This design was run with a modified .lib file in place of the original IHP SG13G2 PDK's. Gate delays, capacitances and power were changed (see the excerpt below), so these are not the results of the original IHP SG13G2. The PDK's .lef, .gds and wire RC files are unchanged.

==> src/rtl/bus_arbiter_rr.sv <==
// Round-robin request/grant arbiter driving a registered broadcast bus for M devices.
// Optional tenure limit (forced rotation after MAX_HOLD cycles) compiled in with BUS_HOLD_LIMIT_EN.
module bus_arbiter_rr #(
  parameter int N        = 8,
  parameter int M        = 4,
  parameter int MAX_HOLD = 4
) (
  input  logic                   clk,
  input  logic                   rst,
  input  logic [M-1:0]           req,
  input  logic [M*N-1:0]         data_in,
  output logic [M-1:0]           grant,
  output logic [N-1:0]           bus,
  output logic                   bus_valid,
  output logic [$clog2(M)-1:0]   bus_src
);

  localparam int SW = $clog2(M);

  localparam logic IDLE  = 1'b0;
  localparam logic OWNED = 1'b1;

  if (M < 2 || MAX_HOLD < 1) begin : g_bad_cfg
    $error("bus_arbiter_rr: needs M >= 2 and MAX_HOLD >= 1");
  end

  // First requester found scanning upward from last+1, wrapping at M.
  function automatic logic [SW-1:0] rr_pick(input logic [M-1:0] r, input logic [SW-1:0] last);
    logic [SW-1:0] pick;
    logic          found;
    int            idx;
    pick  = '0;
    found = 1'b0;
    for (int k = 1; k <= M; k++) begin
      idx = (int'(last) + k) % M;
      if (!found && r[idx]) begin
        pick  = SW'(idx);
        found = 1'b1;
      end
    end
    return pick;
  endfunction

  logic          state_q, state_d;
  logic [M-1:0]  grant_q, grant_d;
  logic [SW-1:0] owner_q, owner_d;
  logic [SW-1:0] last_owner_q, last_owner_d;
  logic [N-1:0]  bus_q, bus_d;
  logic          bus_valid_q, bus_valid_d;
  logic [SW-1:0] bus_src_q, bus_src_d;
  logic [SW-1:0] winner;

`ifdef BUS_HOLD_LIMIT_EN
  localparam int HW = $clog2(MAX_HOLD + 1);
  logic [HW-1:0] hold_cnt_q, hold_cnt_d;
`endif

  always_comb begin
    state_d      = state_q;
    grant_d      = grant_q;
    owner_d      = owner_q;
    last_owner_d = last_owner_q;
`ifdef BUS_HOLD_LIMIT_EN
    hold_cnt_d   = hold_cnt_q;
`endif
    // While owned, last_owner equals owner, so the scan reaches the owner only if nobody else asks.
    winner = rr_pick(req, last_owner_q);

    if (state_q == IDLE || !req[owner_q]) begin
      if (|req) begin
        state_d      = OWNED;
        owner_d      = winner;
        last_owner_d = winner;
        grant_d      = M'(1) << winner;
`ifdef BUS_HOLD_LIMIT_EN
        hold_cnt_d   = HW'(1);
`endif
      end else begin
        state_d = IDLE;
        grant_d = '0;
`ifdef BUS_HOLD_LIMIT_EN
        hold_cnt_d = '0;
`endif
      end
    end else begin
`ifdef BUS_HOLD_LIMIT_EN
      if (hold_cnt_q == HW'(MAX_HOLD)) begin
        owner_d      = winner;
        last_owner_d = winner;
        grant_d      = M'(1) << winner;
        hold_cnt_d   = HW'(1);
      end else begin
        hold_cnt_d = hold_cnt_q + HW'(1);
      end
`endif
    end
  end

  always_comb begin
    bus_d       = bus_q;
    bus_valid_d = 1'b0;
    bus_src_d   = bus_src_q;
    if (state_q == OWNED) begin
      bus_d       = data_in[int'(owner_q)*N +: N];
      bus_valid_d = 1'b1;
      bus_src_d   = owner_q;
    end
  end

  always_ff @(posedge clk) begin
    if (rst) begin
      state_q      <= IDLE;
      grant_q      <= '0;
      owner_q      <= '0;
      last_owner_q <= SW'(M - 1);
      bus_q        <= '0;
      bus_valid_q  <= 1'b0;
      bus_src_q    <= '0;
`ifdef BUS_HOLD_LIMIT_EN
      hold_cnt_q   <= '0;
`endif
    end else begin
      state_q      <= state_d;
      grant_q      <= grant_d;
      owner_q      <= owner_d;
      last_owner_q <= last_owner_d;
      bus_q        <= bus_d;
      bus_valid_q  <= bus_valid_d;
      bus_src_q    <= bus_src_d;
`ifdef BUS_HOLD_LIMIT_EN
      hold_cnt_q   <= hold_cnt_d;
`endif
    end
  end

  assign grant     = grant_q;
  assign bus       = bus_q;
  assign bus_valid = bus_valid_q;
  assign bus_src   = bus_src_q;

endmodule
==> config.mk <==
export PLATFORM = ihp-sg13g2
export DESIGN_NAME = bus_arbiter_rr
export DESIGN_NICKNAME = d
export VERILOG_FILES = /design/src/rtl/bus_arbiter_rr.sv
export SDC_FILE = /design/constraint.sdc
export NUM_CORES = 1
export LEC_CHECK = 0
export BUFFER_PORTS_ARGS = -buffer_cell sg13g2_buf_2
export CAP_MARGIN = 20
export CORE_MARGIN = 24
export CORE_UTILIZATION = 53
export DETAILED_ROUTE_END_ITERATION = 10
export GPL_TIMING_DRIVEN = 0
export LIB_FILES = /design/modified/sg13g2_stdcell_typ_1p20V_25C.lib
export PLACE_DENSITY = 0.84
export SLEW_MARGIN = 20
export SYNTH_ARGS = -nofsm -noshare
export SYNTH_HDL_FRONTEND = slang
export SYNTH_SLANG_ARGS = --single-unit
==> constraint.sdc <==
create_clock -name clk -period 2.6 [get_ports clk]
set_clock_uncertainty 0.1 [all_clocks]
set_input_delay 0.52 -clock clk [delete_from_list [all_inputs] [get_ports clk]]
set_output_delay 0.52 -clock clk [all_outputs]
set_load 0.05 [all_outputs]
==> ihp-sg13g2_excerpts/config.mk <==
# Excerpt of ihp-sg13g2/config.mk
# The design's config.mk overrides what is set with ?=.
export DONT_USE_CELLS += \
sg13g2_lgcp_1 \
sg13g2_sighold \
sg13g2_slgcp_1 \
sg13g2_dfrbp_2
export IO_PLACER_V ?= Metal2
export IO_PLACER_H ?= Metal3
export CORE_MARGIN ?= 17.5
export PLACE_DENSITY ?= 0.65
export MIN_ROUTING_LAYER    ?= Metal2
export MAX_ROUTING_LAYER    ?= Metal5
==> ihp-sg13g2_excerpts/tech.lef <==
# Excerpt of ihp-sg13g2/lef/sg13g2_tech.lef
LAYER Metal1
  TYPE ROUTING ;
  DIRECTION HORIZONTAL ;
  PITCH 0.42 ;
  WIDTH 0.16 ;
END Metal1
LAYER Metal2
  TYPE ROUTING ;
  DIRECTION VERTICAL ;
  PITCH 0.48 ;
  WIDTH 0.20 ;
END Metal2
LAYER Metal3
  TYPE ROUTING ;
  DIRECTION HORIZONTAL ;
  PITCH 0.42 ;
  WIDTH 0.20 ;
END Metal3
LAYER Metal4
  TYPE ROUTING ;
  DIRECTION VERTICAL ;
  PITCH 0.48 ;
  WIDTH 0.20 ;
END Metal4
LAYER Metal5
  TYPE ROUTING ;
  DIRECTION HORIZONTAL ;
  PITCH 0.42 ;
  WIDTH 0.20 ;
END Metal5
# Excerpt of ihp-sg13g2/lef/sg13g2_stdcell.lef
SITE CoreSite
  CLASS CORE ;
  SIZE 0.48 BY 3.78 ;
END CoreSite
==> ihp-sg13g2_excerpts/setRC.tcl <==
# Excerpt of ihp-sg13g2/setRC.tcl
# kohm/um and pF/um, for estimates until the routed wires are extracted.
set_layer_rc -layer Metal2 -resistance 2.53519E-03 -capacitance 1.69121E-04
set_layer_rc -layer Metal3 -resistance 1.54329E-03 -capacitance 1.82832E-04
set_layer_rc -layer Metal4 -resistance 6.31424E-04 -capacitance 1.66454E-04
set_layer_rc -layer Metal5 -resistance 6.84051E-04 -capacitance 8.57431E-05
set_wire_rc -signal -resistance 2.07259E-03 -capacitance 1.73072E-04
set_wire_rc -clock -resistance 2.48603E-03 -capacitance 1.44812E-04
==> ihp-sg13g2_excerpts/modified/cells.lib <==
/* modified .lib: these are not the original PDK's values */
/* Excerpt of the modified library that the flow read. Cells: for some kinds of gate, the type with
   the most total area after synthesis (run 1). It also covers part of the worst setup path after
   synthesis (run 1). Delay tables are given for some arcs of that path, cut to the rows and columns
   near its slews and loads. Where several tables fit an arc's edges, the slowest sets its delay;
   tables that set no delay on this path are left out. Further tables are examples, with their first
   few index points only. Everything else is left out. */
/* /design/modified/sg13g2_stdcell_typ_1p20V_25C.lib (modified) */
library (sg13g2_stdcell_typ_1p20V_25C) {
  delay_model : table_lookup;
  capacitive_load_unit (1,pf);
  leakage_power_unit : "1pW";
  time_unit : "1ns";
  voltage_unit : "1V";
  input_threshold_pct_fall : 50;
  input_threshold_pct_rise : 50;
  nom_voltage : 1.2;
  output_threshold_pct_fall : 50;
  output_threshold_pct_rise : 50;
  slew_lower_threshold_pct_fall : 20;
  slew_lower_threshold_pct_rise : 20;
  slew_upper_threshold_pct_fall : 80;
  slew_upper_threshold_pct_rise : 80;
  power_lut_template (POWER_7x7ds1) {
    variable_1 : input_transition_time;
    variable_2 : total_output_net_capacitance;
  }
  lu_table_template (TIMING_DELAY_7x7ds1) {
    variable_1 : input_net_transition;
    variable_2 : total_output_net_capacitance;
  }
  power_lut_template (passive_POWER_7x1ds1) {
    variable_1 : input_transition_time;
  }
  cell (sg13g2_a21o_1) {
    area : 12.7008;
    pin (X) {
      direction : "output";
      function : "((A1*A2)+B1)";
      max_capacitance : 0.3;
      timing () {
        related_pin : "A1";
        timing_sense : positive_unate;
        timing_type : combinational;
        when : "!B1";
        cell_rise (TIMING_DELAY_7x7ds1) {
          index_1 ("0.0186, 0.0966");
          index_2 ("0.001, 0.0234, 0.039");
          values ( \
            "0.0726918, 0.136314, 0.175926", \
            "0.104979, 0.168713, 0.208306" \
          );
        }
      }
    }
    pin (A1) {
      direction : "input";
      capacitance : 0.00307087;
    }
    pin (A2) {
      direction : "input";
      capacitance : 0.00317229;
    }
    pin (B1) {
      direction : "input";
      capacitance : 0.00297374;
    }
  }
  cell (sg13g2_a21oi_1) {
    area : 9.072;
    cell_leakage_power : 178.584;
    pin (Y) {
      direction : "output";
      function : "!((A1*A2)+B1)";
      max_capacitance : 0.3;
      internal_power () {
        related_pin : "B1";
        rise_power (POWER_7x7ds1) {
          index_1 ("0.0186, 0.0966, 0.174");
          index_2 ("0.001, 0.0234, 0.039");
          values ( \
            "0.00264574, 0.00317362, 0.00312492", \
            "0.00257561, 0.00288001, 0.00293668", \
            "0.00275729, 0.0027897, 0.0028599" \
          );
        }
      }
    }
    pin (A1) {
      direction : "input";
      capacitance : 0.00340573;
    }
    pin (A2) {
      direction : "input";
      capacitance : 0.00344592;
    }
    pin (B1) {
      direction : "input";
      capacitance : 0.00325247;
    }
  }
  cell (sg13g2_a22oi_1) {
    area : 10.8486;
    pin (Y) {
      direction : "output";
      function : "!((A1*A2)+(B1*B2))";
      max_capacitance : 0.3;
      timing () {
        related_pin : "A2";
        timing_sense : negative_unate;
        timing_type : combinational;
        when : "(A1 * B1)";
        cell_rise (TIMING_DELAY_7x7ds1) {
          index_1 ("0.0186, 0.0966, 0.174");
          index_2 ("0.001, 0.0234");
          values ( \
            "0.0552523, 0.172953", \
            "0.0822935, 0.203356", \
            "0.0992214, 0.228877" \
          );
        }
      }
    }
    pin (A1) {
      direction : "input";
      capacitance : 0.00350708;
    }
    pin (A2) {
      direction : "input";
      capacitance : 0.00349813;
    }
    pin (B1) {
      direction : "input";
      capacitance : 0.00343279;
    }
    pin (B2) {
      direction : "input";
      capacitance : 0.00340739;
    }
  }
  cell (sg13g2_and2_1) {
    area : 9.072;
    cell_leakage_power : 229.809;
    pin (X) {
      direction : "output";
      function : "(A*B)";
      max_capacitance : 0.3;
    }
    pin (A) {
      direction : "input";
      capacitance : 0.00251713;
    }
    pin (B) {
      direction : "input";
      capacitance : 0.00251076;
    }
  }
  cell (sg13g2_and4_1) {
    area : 14.5152;
    pin (X) {
      direction : "output";
      function : "(A*B*C*D)";
      max_capacitance : 0.3;
      timing () {
        related_pin : "A";
        timing_sense : positive_unate;
        timing_type : combinational;
        cell_rise (TIMING_DELAY_7x7ds1) {
          index_1 ("0.0186, 0.0966, 0.174");
          index_2 ("0.001, 0.0234");
          values ( \
            "0.0967155, 0.167152", \
            "0.122281, 0.193301", \
            "0.143161, 0.214961" \
          );
        }
      }
    }
    pin (A) {
      direction : "input";
      capacitance : 0.00234607;
    }
    pin (B) {
      direction : "input";
      capacitance : 0.00247083;
    }
    pin (C) {
      direction : "input";
      capacitance : 0.00246628;
    }
    pin (D) {
      direction : "input";
      capacitance : 0.00247416;
    }
  }
  cell (sg13g2_buf_1) {
    area : 7.2576;
    cell_leakage_power : 208.499;
    pin (X) {
      direction : "output";
      function : "A";
      max_capacitance : 0.3;
    }
    pin (A) {
      direction : "input";
      capacitance : 0.00271607;
    }
  }
  cell (sg13g2_buf_2) {
    area : 9.072;
    pin (X) {
      direction : "output";
      function : "A";
      max_capacitance : 0.6;
      timing () {
        related_pin : "A";
        timing_sense : positive_unate;
        timing_type : combinational;
        cell_rise (TIMING_DELAY_7x7ds1) {
          index_1 ("0.0186, 0.0966, 0.174");
          index_2 ("0.001, 0.0468");
          values ( \
            "0.0515828, 0.116106", \
            "0.0860277, 0.151545", \
            "0.108314, 0.175195" \
          );
        }
      }
    }
    pin (A) {
      direction : "input";
      capacitance : 0.00314311;
    }
  }
  cell (sg13g2_dfrbpq_1) {
    area : 48.9888;
    cell_leakage_power : 1097.61;
    pin (Q) {
      direction : "output";
      function : "IQ";
      max_capacitance : 0.3;
      timing () {
        related_pin : "CLK";
        timing_sense : non_unate;
        timing_type : rising_edge;
        cell_rise (TIMING_DELAY_7x7ds1) {
          index_1 ("0.0186, 0.0966");
          index_2 ("0.001, 0.0234");
          values ( \
            "0.0859716, 0.121856", \
            "0.106636, 0.142836" \
          );
        }
      }
    }
    pin (CLK) {
      direction : "input";
      capacitance : 0.00265889;
      internal_power () {
        rise_power (passive_POWER_7x1ds1) {
          index_1 ("0.0186, 0.0966, 0.174");
          values ( \
            "0.0133666, 0.0128992, 0.0129311" \
          );
        }
      }
    }
    pin (D) {
      direction : "input";
      capacitance : 0.00136284;
    }
    pin (RESET_B) {
      direction : "input";
      capacitance : 0.00488319;
    }
    ff (IQ,IQN) {
      clear : "RESET_B'";
      clocked_on : "CLK";
      next_state : "D";
    }
  }
  cell (sg13g2_inv_1) {
    area : 5.4432;
    cell_leakage_power : 107.735;
    pin (Y) {
      direction : "output";
      function : "!(A)";
      max_capacitance : 0.3;
      timing () {
        related_pin : "A";
        timing_sense : negative_unate;
        timing_type : combinational;
        cell_rise (TIMING_DELAY_7x7ds1) {
          index_1 ("0.0186, 0.0966, 0.174");
          index_2 ("0.001, 0.0234");
          values ( \
            "0.0180969, 0.0747093", \
            "0.0350534, 0.112094", \
            "0.0435242, 0.141706" \
          );
        }
      }
    }
    pin (A) {
      direction : "input";
      capacitance : 0.00240866;
    }
  }
  cell (sg13g2_mux2_1) {
    area : 18.144;
    pin (X) {
      direction : "output";
      function : "(!S*A0)+(S*A1)";
      max_capacitance : 0.3;
      timing () {
        related_pin : "A0";
        timing_sense : positive_unate;
        timing_type : combinational;
        cell_fall (TIMING_DELAY_7x7ds1) {
          index_1 ("0.0186, 0.0966");
          index_2 ("0.001, 0.0234, 0.039");
          values ( \
            "0.0894106, 0.157887, 0.192366", \
            "0.11848, 0.18796, 0.222611" \
          );
        }
      }
    }
    pin (A0) {
      direction : "input";
      capacitance : 0.00286397;
    }
    pin (A1) {
      direction : "input";
      capacitance : 0.00297115;
    }
    pin (S) {
      direction : "input";
      capacitance : 0.00520182;
    }
  }
  cell (sg13g2_mux4_1) {
    area : 38.1024;
    cell_leakage_power : 771.859;
    pin (X) {
      direction : "output";
      function : "(A0*(!S0*!S1))+(A1*(S0*!S1))+(A2*(!S0*S1))+(A3*(S0*S1))";
      max_capacitance : 0.3;
      internal_power () {
        related_pin : "S1";
        rise_power (POWER_7x7ds1) {
          index_1 ("0.0186, 0.0966");
          index_2 ("0.001, 0.0234");
          values ( \
            "0.00736211, 0.00765831", \
            "0.00765257, 0.00801135" \
          );
        }
      }
    }
    pin (A0) {
      direction : "input";
      capacitance : 0.00286587;
    }
    pin (A1) {
      direction : "input";
      capacitance : 0.00284253;
    }
    pin (A2) {
      direction : "input";
      capacitance : 0.00286448;
    }
    pin (A3) {
      direction : "input";
      capacitance : 0.00292809;
    }
    pin (S0) {
      direction : "input";
      capacitance : 0.00849624;
    }
    pin (S1) {
      direction : "input";
      capacitance : 0.00516859;
    }
  }
  cell (sg13g2_nand2b_1) {
    area : 9.072;
    cell_leakage_power : 291.963;
    pin (Y) {
      direction : "output";
      function : "!(!A_N*B)";
      max_capacitance : 0.3;
      timing () {
        related_pin : "A_N";
        timing_sense : positive_unate;
        timing_type : combinational;
        cell_rise (TIMING_DELAY_7x7ds1) {
          index_1 ("0.0186, 0.0966, 0.174");
          index_2 ("0.001, 0.0234, 0.039");
          values ( \
            "0.0333375, 0.0752403, 0.103094", \
            "0.0546823, 0.0969504, 0.124924", \
            "0.068144, 0.110799, 0.138728" \
          );
        }
      }
    }
    pin (A_N) {
      direction : "input";
      capacitance : 0.00228702;
    }
    pin (B) {
      direction : "input";
      capacitance : 0.00308588;
    }
  }
  cell (sg13g2_nor2b_1) {
    area : 9.072;
    cell_leakage_power : 265.726;
    pin (Y) {
      direction : "output";
      function : "!(A+!B_N)";
      max_capacitance : 0.3;
      timing () {
        related_pin : "A";
        timing_sense : negative_unate;
        timing_type : combinational;
        cell_rise (TIMING_DELAY_7x7ds1) {
          index_1 ("0.0186, 0.0966");
          index_2 ("0.001, 0.0234, 0.039");
          values ( \
            "0.0236657, 0.112619, 0.173032", \
            "0.0390302, 0.136251, 0.196741" \
          );
        }
      }
    }
    pin (A) {
      direction : "input";
      capacitance : 0.00362512;
    }
    pin (B_N) {
      direction : "input";
      capacitance : 0.00280975;
    }
  }
  cell (sg13g2_o21ai_1) {
    area : 9.072;
    cell_leakage_power : 222.886;
    pin (Y) {
      direction : "output";
      function : "!((A1+A2)*B1)";
      max_capacitance : 0.3;
      timing () {
        related_pin : "A1";
        timing_sense : negative_unate;
        timing_type : combinational;
        cell_rise (TIMING_DELAY_7x7ds1) {
          index_1 ("0.0186, 0.0966, 0.174");
          index_2 ("0.001, 0.0234");
          values ( \
            "0.0501311, 0.16772", \
            "0.0715112, 0.192024", \
            "0.085413, 0.212824" \
          );
        }
      }
    }
    pin (A1) {
      direction : "input";
      capacitance : 0.00313554;
    }
    pin (A2) {
      direction : "input";
      capacitance : 0.00310676;
    }
    pin (B1) {
      direction : "input";
      capacitance : 0.00298496;
    }
  }
  cell (sg13g2_or2_1) {
    area : 9.072;
    cell_leakage_power : 230.939;
    pin (X) {
      direction : "output";
      function : "(A+B)";
      max_capacitance : 0.3;
      timing () {
        related_pin : "A";
        timing_sense : positive_unate;
        timing_type : combinational;
        cell_rise (TIMING_DELAY_7x7ds1) {
          index_1 ("0.0186, 0.0966");
          index_2 ("0.001, 0.0234");
          values ( \
            "0.0298744, 0.0648407", \
            "0.0495711, 0.0848148" \
          );
        }
      }
    }
    pin (A) {
      direction : "input";
      capacitance : 0.00214781;
    }
    pin (B) {
      direction : "input";
      capacitance : 0.00199849;
    }
  }
  cell (sg13g2_tiehi) {
    area : 7.2576;
    cell_leakage_power : 85.3572;
    pin (L_HI) {
      direction : "output";
      function : "1";
    }
  }
}
(results with the modified .lib)
# == Cells and area after synthesis (run 1), for the excerpt's cell types ==
# synth_cells_by_type
cell_type,count,area_um2
dfrbpq_1,20,979.8
mux4_1,6,228.6
a21oi_1,15,136.1
mux2_1,6,108.9
nand2b_1,10,90.7
nor2b_1,10,90.7
o21ai_1,7,63.5
inv_1,8,43.5
a22oi_1,4,43.4
buf_1,4,29.0
a21o_1,2,25.4
and2_1,2,18.1
buf_2,2,18.1
and4_1,1,14.5
or2_1,1,9.1
tiehi,1,7.3
types not in the excerpt (9),30,274.0
total,129,2180.8

# == Slew, load and delay along the worst setup path after synthesis (run 1) ==
# No wires, ideal clock.
# synth_path_start
kind,input -> register
port_arrival_ns,0.5200
# synth_path_arcs
cell_type,arc,edge_in_out,input_transition_ns,load_pF,cell_delay_ns,out_arrival_ns
mux2_1,A0 -> X,fall -> fall,0.0000,0.0068,0.1001,0.6201
a22oi_1,A2 -> Y,fall -> rise,0.0418,0.0032,0.0749,0.6950
buf_2,A -> X,rise -> rise,0.0615,0.0255,0.1053,0.8003
and4_1,A -> X,rise -> rise,0.0585,0.0100,0.1383,0.9386
a21o_1,A1 -> X,rise -> rise,0.0560,0.0014,0.0892,1.0277
# synth_capture
arrival_ns,1.0277
required_ns,2.4363
setup_slack_ns,1.4086

(results with the modified .lib)
==> out/metrics.yaml, run 1 <==
status: "finished, final reports clean"
drt.antenna.violating_nets: 0
antenna_found_initial: 0
wl_metal3_um: 2240
multi_input_area_mm2: 0.00109
worstPathCellList: "buf_2 > buf_1 > mux2_1 > a22oi_1 > buf_2 > buf_1 > and4_1 > a21o_1"
clk-insertion-delay-late_ns: 0.18
drv_fanout: 0
vias_per_cell: 5.73
clkTransAtPathRegs_ns: 0.06
synthCells: 129
muxShareOfSynthArea: 0.155
synth_comb_area_leader: "simple AND/OR/NAND/NOR gates"
wl_metal2_um: 3210
core_area_mm2: 0.00386
io_pins: 53
drt_first_pass_iters: 4
die_w_um: 112
fmax_mhz: 676
peakVddDrop_uv: 1860
drc: 0
rsz0062_at_grt: "no"
numClockSinks: 20
tns_ns: 0
synthesis.area_mm2: 0.00218
start_kind: "input port"
area_growth_pct: 32.6
regArea_um2: 980
final.period_utilization: 0.569
dr_wl_metal4_um: 282
nets: 253
slowest_stage: "and4_1"
worstPathRequired_ns: 2.62
holdBufCountCts: 0
relSlewSlack: 0.878
drive_gt1_frac: 0.277
yosysMostFrequentCell: "dfrbpq_1"
hp-class: "reg2reg"
start_util: 0.565
cts.htree.levels: 2
hold_viol_final: 0
seq_area_frac_synth: 0.449
finalWirelength_um: 5740
rows: 16
synthFlopType: "dfrbpq_1"
setup_viol: 0
synthXorXnorAreaFrac: 0
dp.cells: 208
min_period_ns: 1.48
root_buffer: "buf_2"
yosys-top-cells-area: "dfrbpq_1, mux4_1, a21oi_1, mux2_1, nand2b_1"
first_iter_violations: 127
n_tap_cell: 0
cp_top_family: "buffers and inverters"
drv_slew: 0
io_buffers: 51
crit_buf_inv: 4
yosys.cell_types.count: 25
grt_pass1_vias: 1239
num_antenna_cells: 0
dp_hpwl_um: 4860
maxCapViolCount: 0
detail_route.wl_per_cell_um: 26.9
grt-ovfl-total: 0
ys_seq_elements: 20
grtUsageTotal: 0.0643
dieArea_mm2: 0.0126
post_dp_cell_area_mm2: 0.00285
fillCellCount: 179
worstPathArrival_ns: 1.50
vias: 1221
p_leak_uw: 0.131
critPathKind: "in2reg"
crit_fanout: 8
routabilityCongestion: 0.594
grt_max_degree: 9
synth_warnings: 1
synth_compound_area_frac: 0.143
power.total_uw: 857
cts_buffers: 5
fin_cells: 213
netlist.top_cell.by_area: "dfrbpq_1"
synthTopCellsByCount: "dfrbpq_1, a21oi_1, nor2_1"
yosys.area_share.simple: 0.201
die_h_um: 112
cts_setup_buffers: 0
grt_pass1_wl_um: 8690
postSynthAreaPerCell_um2: 16.9
power.density_mw_per_mm2: 296
final_area_mm2: 0.00289
worst_pin_slew_ns: 0.306
cts_tree: "done"
clk_path_buf_depth: 2
critPathMaxStageDelay_ns: 0.18
cp-end-kind: "flop"
ctsResizeCount: 0
yosysTopAreaCellShare: 0.449
==> cell families after synthesis <==
logic type	count (synthesis)
AND/OR/NAND/NOR	50
AO/OA/AOI/OAI	31
buffers and inverters	15
other	1
flip-flops	20
multiplexers	12
==> where the power goes <==
part | internal [uW] | switching (uW)
clock | 30.7 | 65.8
combinational | 92.7 | 113
sequential | 543 | 12.8
total | 666 | 191
==> tightest hold or removal path, cell delays in order (launching register included) <==
cell	delay (ns)
dfrbpq_1	0.10
nand2b_1	0.02
a21oi_1	0.04
==> area by class of cell <==
type                       count  share of cell area
clock buffer                   5              0.0157
timing repair buffer          60               0.183
inverter                       8              0.0151
tie                           20              0.0502
sequential                    20               0.339
buffer                         7              0.0213
multi-input combinational     93               0.376
==> flip-flops by register name, summed over array words and instances (netlist names) <==
register and flops:
bus 8, bus_src 2, bus_valid 1, grant 4, last_owner_q 2, owner_q 2, state_q 1
==> routing by layer <==
layer	share of wire	up-vias	global-route usage
Metal3	0.39	55	0.0873
Metal1	-	630	-
Metal2	0.56	536	0.180
Metal5	0	-	0
Metal4	0.049	0	0.00153
==> through the flow <==
stage                     setup slack, ns   util  hold slack (ns)
after floorplan                      1.41      -            0.103
after global placement               1.24  0.720           0.0730
after detailed placement            0.975  0.737           0.0796
after CTS                            1.15  0.749           0.0890
after global routing                 1.10  0.749           0.0993
final                                1.12  0.749           0.0884
==> placed cells by master, fill, tap and decap left out, types with 2 or more instances in the layout <==
master	n
inv_1	8
dfrbpq_1	20
buf_1	13
nor2_1	12
a21oi_1	15
mux2_1	6
tiehi	20
a221oi_1	3
a21o_1	2
nand3b_1	2
a22oi_1	4
nand3_1	4
nand2b_1	10
o21ai_1	7
nor2b_1	10
buf_2	58
nand2_1	5
mux4_1	6
and2_1	2
==> path summary, 6_finish.rpt <==
check                  start        to  slack, ns  cells after the start
setup / recovery      req[1]  grant[0]       1.12                      8
hold / removal      grant[2]  grant[2]       0.09                      2
setup reg to reg  owner_q[1]  grant[0]       1.49                      6
hold reg to reg     grant[2]  grant[2]       0.09                      2
No activity file was read; power rests on OpenSTA's default activity.
==> run 2, diff against run 1 <==
- ABC_AREA: unset -> 1
- CORE_UTILIZATION: 53 -> 47
- PLACE_DENSITY: 0.84 -> 0.76
- clock period: 2.6 -> 1.3 ns (I/O delays scaled with it)
(results with the modified .lib)
==> out/metrics.yaml, run 2 <==
clk-insertion-delay-late_ns: 0.17  # about the same
drt.antenna.violating_nets: 0  # unchanged
rsz0062_at_grt: "no"
dp_hpwl_um: 4870  # +0.24%
yosys-top-cells-area: "dfrbpq_1, nand2_1, a21oi_1, mux2_1, nand2_2"
power.density_mw_per_mm2: 933  # +210%
cts.htree.levels: 2  # unchanged
hp-start: "rst"
critPathKind: "reg2reg"
postSynthAreaPerCell_um2: 13.3  # -21%
vias_per_cell: 4.98  # -13%
worstPathArrival_ns: 1.13  # -0.37 ns
grt_pass1_wl_um: 8690  # unchanged
grt_max_degree: 9  # unchanged
antenna_found_initial: 0  # unchanged
io_buffers: 52  # +2.0%
drv_fanout: 0  # unchanged
maxCapViolCount: 0  # unchanged
status: "finished, final reports clean"
cts_buffers: 5  # unchanged
die_w_um: 121  # +7.9%
die_h_um: 121  # +7.9%
finalWirelength_um: 5720  # -0.30%
hp-class: "in2reg"
start_util: 0.504  # -0.0608
drc: 0  # unchanged
drive_gt1_frac: 0.301  # +0.0245
cts_tree: "done"
final.period_utilization: 0.862
final_cell_mix: "buf_2, nand2_1, inv_1"
vias: 1355  # +11%
yosys.cell_types.count: 24  # -4.0%
holdBufCountCts: 0  # unchanged
p_leak_uw: 0.202  # +54%
cp_top_family: "buffers and inverters"
dieArea_mm2: 0.0146  # +16%
seqPwrFrac: 0.443  # -0.205
dr_wl_metal4_um: 80  # -72%
clkTransAtPathRegs_ns: 0.04  # -0.02 ns
pwr-share-clk: 0.081  # -0.032
intPower_uw: 1920  # +190%
root_buffer: "buf_4"
grt_pass1_vias: 1381  # +11%
switching_share: 0.364  # +0.141
p_comb_frac: 0.475  # +0.235
synthesis.area_mm2: 0.00250  # +15%
nets: 312  # +23%
num_antenna_cells: 0  # unchanged
grtUsageTotal: 0.0546  # -0.00967
yosysTopAreaCellShare: 0.392  # -0.0576
peakVddDrop_uv: 12800  # +590%
yosysMostFrequentCell: "nand2_1"
n_tap_cell: 0  # unchanged
synthCells: 188  # +46%
final_area_mm2: 0.00324  # +12%
layout.cells.most_common: "buf_2"
area_growth_pct: 29.7
synth_warnings: 1  # unchanged
drt_first_pass_iters: 4  # unchanged
drv_slew: 0  # unchanged
detail_route.wl_per_cell_um: 21.0  # -22%
fmax_mhz: 892
core_area_mm2: 0.00496  # +29%
synthFlopType: "dfrbpq_1"
rr_startpoint: "owner_q[0]"
worstPathCellList: "buf_8 > buf_2 > buf_4 > buf_1 > mux2_1 > a22oi_1 > a21oi_1"
ys_seq_elements: 20  # unchanged
numClockSinks: 20  # unchanged
grt-ovfl-total: 0  # unchanged
crit_buf_inv: 4  # unchanged
slowest_stage: "mux2_1"
hold_viol_final: 0  # unchanged
min_period_ns: 1.12
seq_area_frac_synth: 0.392  # -0.0576
tns_ns: 0  # unchanged
io_pins: 53  # unchanged
largest_reg_flops: 8  # unchanged
synthTopCellsByCount: "nand2_1, inv_1, dfrbpq_1"
dr.max_layer_used: "Metal4"
crit_fanout: 8  # unchanged
setup_viol: 0  # unchanged
p_switching_uw: 1100  # +480%
critPathMaxStageDelay_ns: 0.19  # about the same
relSlewSlack: 0.924  # +0.0461
start_kind: "flop"
post_dp_cell_area_mm2: 0.00317  # +11%
cp-end-kind: "flop"
wl_metal3_um: 2340  # +4.3%
wl_metal2_um: 3300  # +2.8%
worst_pin_slew_ns: 0.190  # -0.116 ns
clk_path_buf_depth: 2  # unchanged
crit_start: "owner_q[0]"
routabilityCongestion: 0.497  # -16%
rows: 18  # +2
netlist.top_cell.by_area: "dfrbpq_1"
first_iter_violations: 90  # -29%
worstPathRequired_ns: 1.31  # -1.31 ns
==> run 2: cell count changes after synthesis, sizes merged, moves of 3 or more <==
cell | before | now
a21oi | 15 | 18
a221oi | 3 | 0
mux4 | 6 | 0
o21ai | 7 | 13
nand3 | 4 | 8
nor2b | 10 | 3
nand2 | 5 | 52
a22oi | 4 | 8
nor2 | 12 | 9
inv | 8 | 28
==> run 2: cell families (layout without fill, tap and decap cells) <==
kind of cell    after synthesis  after routing  share of synthesized area
compound gates               39             39                      0.147
buf+inv                      36            101                      0.113
xor+xnor                      2              2                     0.0116
simple gates                 82             82                      0.276
flops                        20             20                      0.392
mux                           8              8                     0.0580
other cells                   1             20                    0.00290
==> run 2: power groups by stage <==
stage	clock (uW)	combinational (uW)	sequential (uW)
2_1_floorplan	0	973	1490
3_3_place_gp	0	1390	1350
3_5_place_dp	0	1440	1350
4_1_cts	253	1450	1340
5_1_grt	273	1610	1360
6_report	246	1440	1340
==> run 2: metal layers <==
layer,global-route usage,vias to the layer above
Metal5,0,-
Metal4,0,0
Metal3,0.0820,13
Metal2,0.144,572
Metal1,-,770
==> run 2: final timing paths <==
kind	end	slack (ns)	cells after the start
max	bus[7]	0.18	7
min	bus_valid	0.09	2
max reg2reg	bus[7]	0.18	7
min reg2reg	bus[6]	0.10	2
==> run 2: area by class of cell <==
cell class | instances | area (um^2)
plain buffers | 8 | 116
clock buffers | 5 | 72.6
fillers | 282 | 1720
inverters | 28 | 167
multi-input cells | 131 | 1230
flip-flops and latches | 20 | 980
tie cells | 20 | 145
repair buffers | 60 | 532
==> run 2: timing repair <==
| action | 4_1_cts | 5_1_grt |
|---|---|---|
| gates resized for setup | 0 | 1 |
| setup buffers | 0 | 0 |
| endpoints found under the setup margin | 0 | 1 |
| endpoints found under the hold margin | 0 | 0 |
==> run 2: through the flow <==
step | worst slack (ns) | power (uW) | hold slack [ns] | utilization | instances
finish | 0.179 | 3030 | 0.0924 | 0.654 | 272
CTS | 0.0826 | 3040 | 0.0879 | 0.653 | 272
global placement | 0.332 | 2740 | 0.0923 | 0.627 | 259
global route | 0.0901 | 3240 | 0.0896 | 0.654 | 272
detailed placement | 0.0866 | 2790 | 0.0966 | 0.639 | 267
floorplan | 0.482 | 2460 | 0.0919 | - | 207
==> run 3, diff against run 2 <==
- REMOVE_ABC_BUFFERS: unset -> 1
(results with the modified .lib)
==> out/metrics.yaml, run 3 (synthesized netlist as in run 2, its figures left out) <==
largest_reg_flops: 8  # unchanged
cts_tree: "done"
fin_cells: 269  # -1.1%
min_period_ns: 1.13  # +0.00458 ns
final_cell_mix: "buf_2, nand2_1, inv_1"
worstPathRequired_ns: 1.31  # about the same
layout.cells.most_common: "buf_2"
power.density_mw_per_mm2: 928  # -0.59%
drive_gt1_frac: 0.290  # -0.0115
io_buffers: 52  # unchanged
numClockSinks: 20  # unchanged
grt_pass1_wl_um: 8680  # about the same
nets: 309  # -0.96%
dp.cells: 264  # -1.1%
clk_path_buf_depth: 2  # unchanged
vias_per_cell: 5.03  # +0.97%
antenna_found_initial: 0  # unchanged
detail_route.wl_per_cell_um: 20.9  # -0.46%
power.total_uw: 2940  # -3.0%
peakVddDrop_uv: 16000  # +24%
rrSetupSlack_ns: 0.17  # about the same
first_iter_violations: 72  # -20%
root_buffer: "buf_4"
die_w_um: 121  # unchanged
routabilityCongestion: 0.499  # +0.36%
n_tap_cell: 0  # unchanged
tns_ns: 0  # unchanged
ff2ff_path_depth: 14  # +7
worst_pin_slew_ns: 0.178  # -0.0127 ns
dp_hpwl_um: 4770  # -2.1%
io_pins: 53  # unchanged
setup_viol: 0  # unchanged
rr_startpoint: "owner_q[0]"
p_leak_uw: 0.203  # +0.45%
grt-ovfl-total: 0  # unchanged
finalWirelength_um: 5630  # -1.6%
holdBufCountCts: 0  # unchanged
grtUsageTotal: 0.0544  # -0.000213
hp-class: "in2reg"
hold_viol_final: 0  # unchanged
core_area_mm2: 0.00496  # unchanged
worstPathCellList: "buf_1 > buf_2 > inv_4 > buf_2 > nand2_1 > nand3_1 > nand2_1 > nand2_2 > nand2_2 > inv_4 > nand3_1 > nor2_1 > nor2b_1 > nor2_1"
critPathMaxStageDelay_ns: 0.15  # -0.04 ns
slowest_stage: "buf_2"
crit_buf_inv: 5  # +1
maxCapViolCount: 0  # unchanged
clk-insertion-delay-late_ns: 0.17  # about the same
drt.antenna.violating_nets: 0  # unchanged
crit_start: "owner_q[0]"
drt_first_pass_iters: 4  # unchanged
reg2reg_to: "grant[1]"
final.period_utilization: 0.866  # +0.00353
cts_buffers: 5  # unchanged
drc: 0  # unchanged
relSlewSlack: 0.929  # +0.00508
grt_pass1_vias: 1429  # +3.5%
post-route-util: 0.638  # -0.0157
vias: 1353  # -0.15%
drv_slew: 0  # unchanged
worst-path-stages: 14  # +7
cp-end-kind: "flop"
status: "finished, final reports clean"
die_h_um: 121  # unchanged
dieArea_mm2: 0.0146  # unchanged
crit_fanout: 8  # unchanged
drv_fanout: 0  # unchanged
cp_top_family: "buffers and inverters"
area_growth_pct: 26.5
rows: 18  # unchanged
clkTransAtPathRegs_ns: 0.04  # about the same
critPathKind: "reg2reg"
fin_hold_ws_ns: 0.0991  # +0.00668 ns
start_kind: "flop"
rsz0062_at_grt: "no"
holdPathStages: 2  # unchanged
cts_setup_buffers: 0  # unchanged
start_util: 0.504  # unchanged
fmax_mhz: 889  # -0.41%
crit_end: "grant[1]"
num_antenna_cells: 0  # unchanged
grt_max_degree: 9  # unchanged
worstPathArrival_ns: 1.13  # about the same
cts.htree.levels: 2  # unchanged
## run 3: changes by cell type in the layout (fill, tap and decap cells not counted)
cell | previous run | this run
buf_8 | 3 | 0
buf_4 | 6 | 5
buf_1 | 10 | 11
## run 3: cell type report
cell class / instances / area, um^2
flip-flops and latches: 20 / 980
inverters: 28 / 167
tie cells: 20 / 145
repair buffers: 65 / 570
clock buffers: 5 / 72.6
multi-input cells: 131 / 1230
fillers: 296 / 1800
## run 3: where the power goes
| part | total [uW] | switching (uW) | internal, uW |
|---|---|---|---|
| clock network | 257 | 144 | 113 |
| registers | 1340 | 73.8 | 1260 |
| logic | 1340 | 865 | 478 |
| total | 2940 | 1080 | 1850 |
## run 3: worst min-delay path by stage
stage	start	to	slack, ns
finish	rst	bus_valid	0.1
global route	rst	bus_valid	0.1
CTS	rst	bus_valid	0.1
detailed placement	bus[4]	bus[4]	0.1
global placement	bus_src[1]	bus_src[1]	0.1
floorplan	last_owner_q[1]	last_owner_q[1]	0.09
## run 3: metal layers
| layer | part of all wire | routed length [um] | GRT usage | vias up |
|---|---|---|---|---|
| Metal1 | - | - | - | 757 |
| Metal2 | 0.58 | 3260 | 0.146 | 577 |
| Metal3 | 0.40 | 2260 | 0.0792 | 19 |
| Metal4 | 0.018 | 102 | 0.000653 | 0 |
| Metal5 | 0 | 0 | 0 | - |
## run 3: stage by stage
stage	area [um^2]	worst slack, ns
2_1_floorplan	2520	0.480
4_1_cts	3160	0.0454
3_5_place_dp	3090	0.0552
3_3_place_gp	3000	0.338
5_1_grt	3170	0.0617
6_report	3170	0.175
## run 3: what timing repair did
action / CTS / global route
endpoints found under the setup margin: 0 / 2
resized for setup: 0 / 2
hold endpoints to repair: 0 / 0
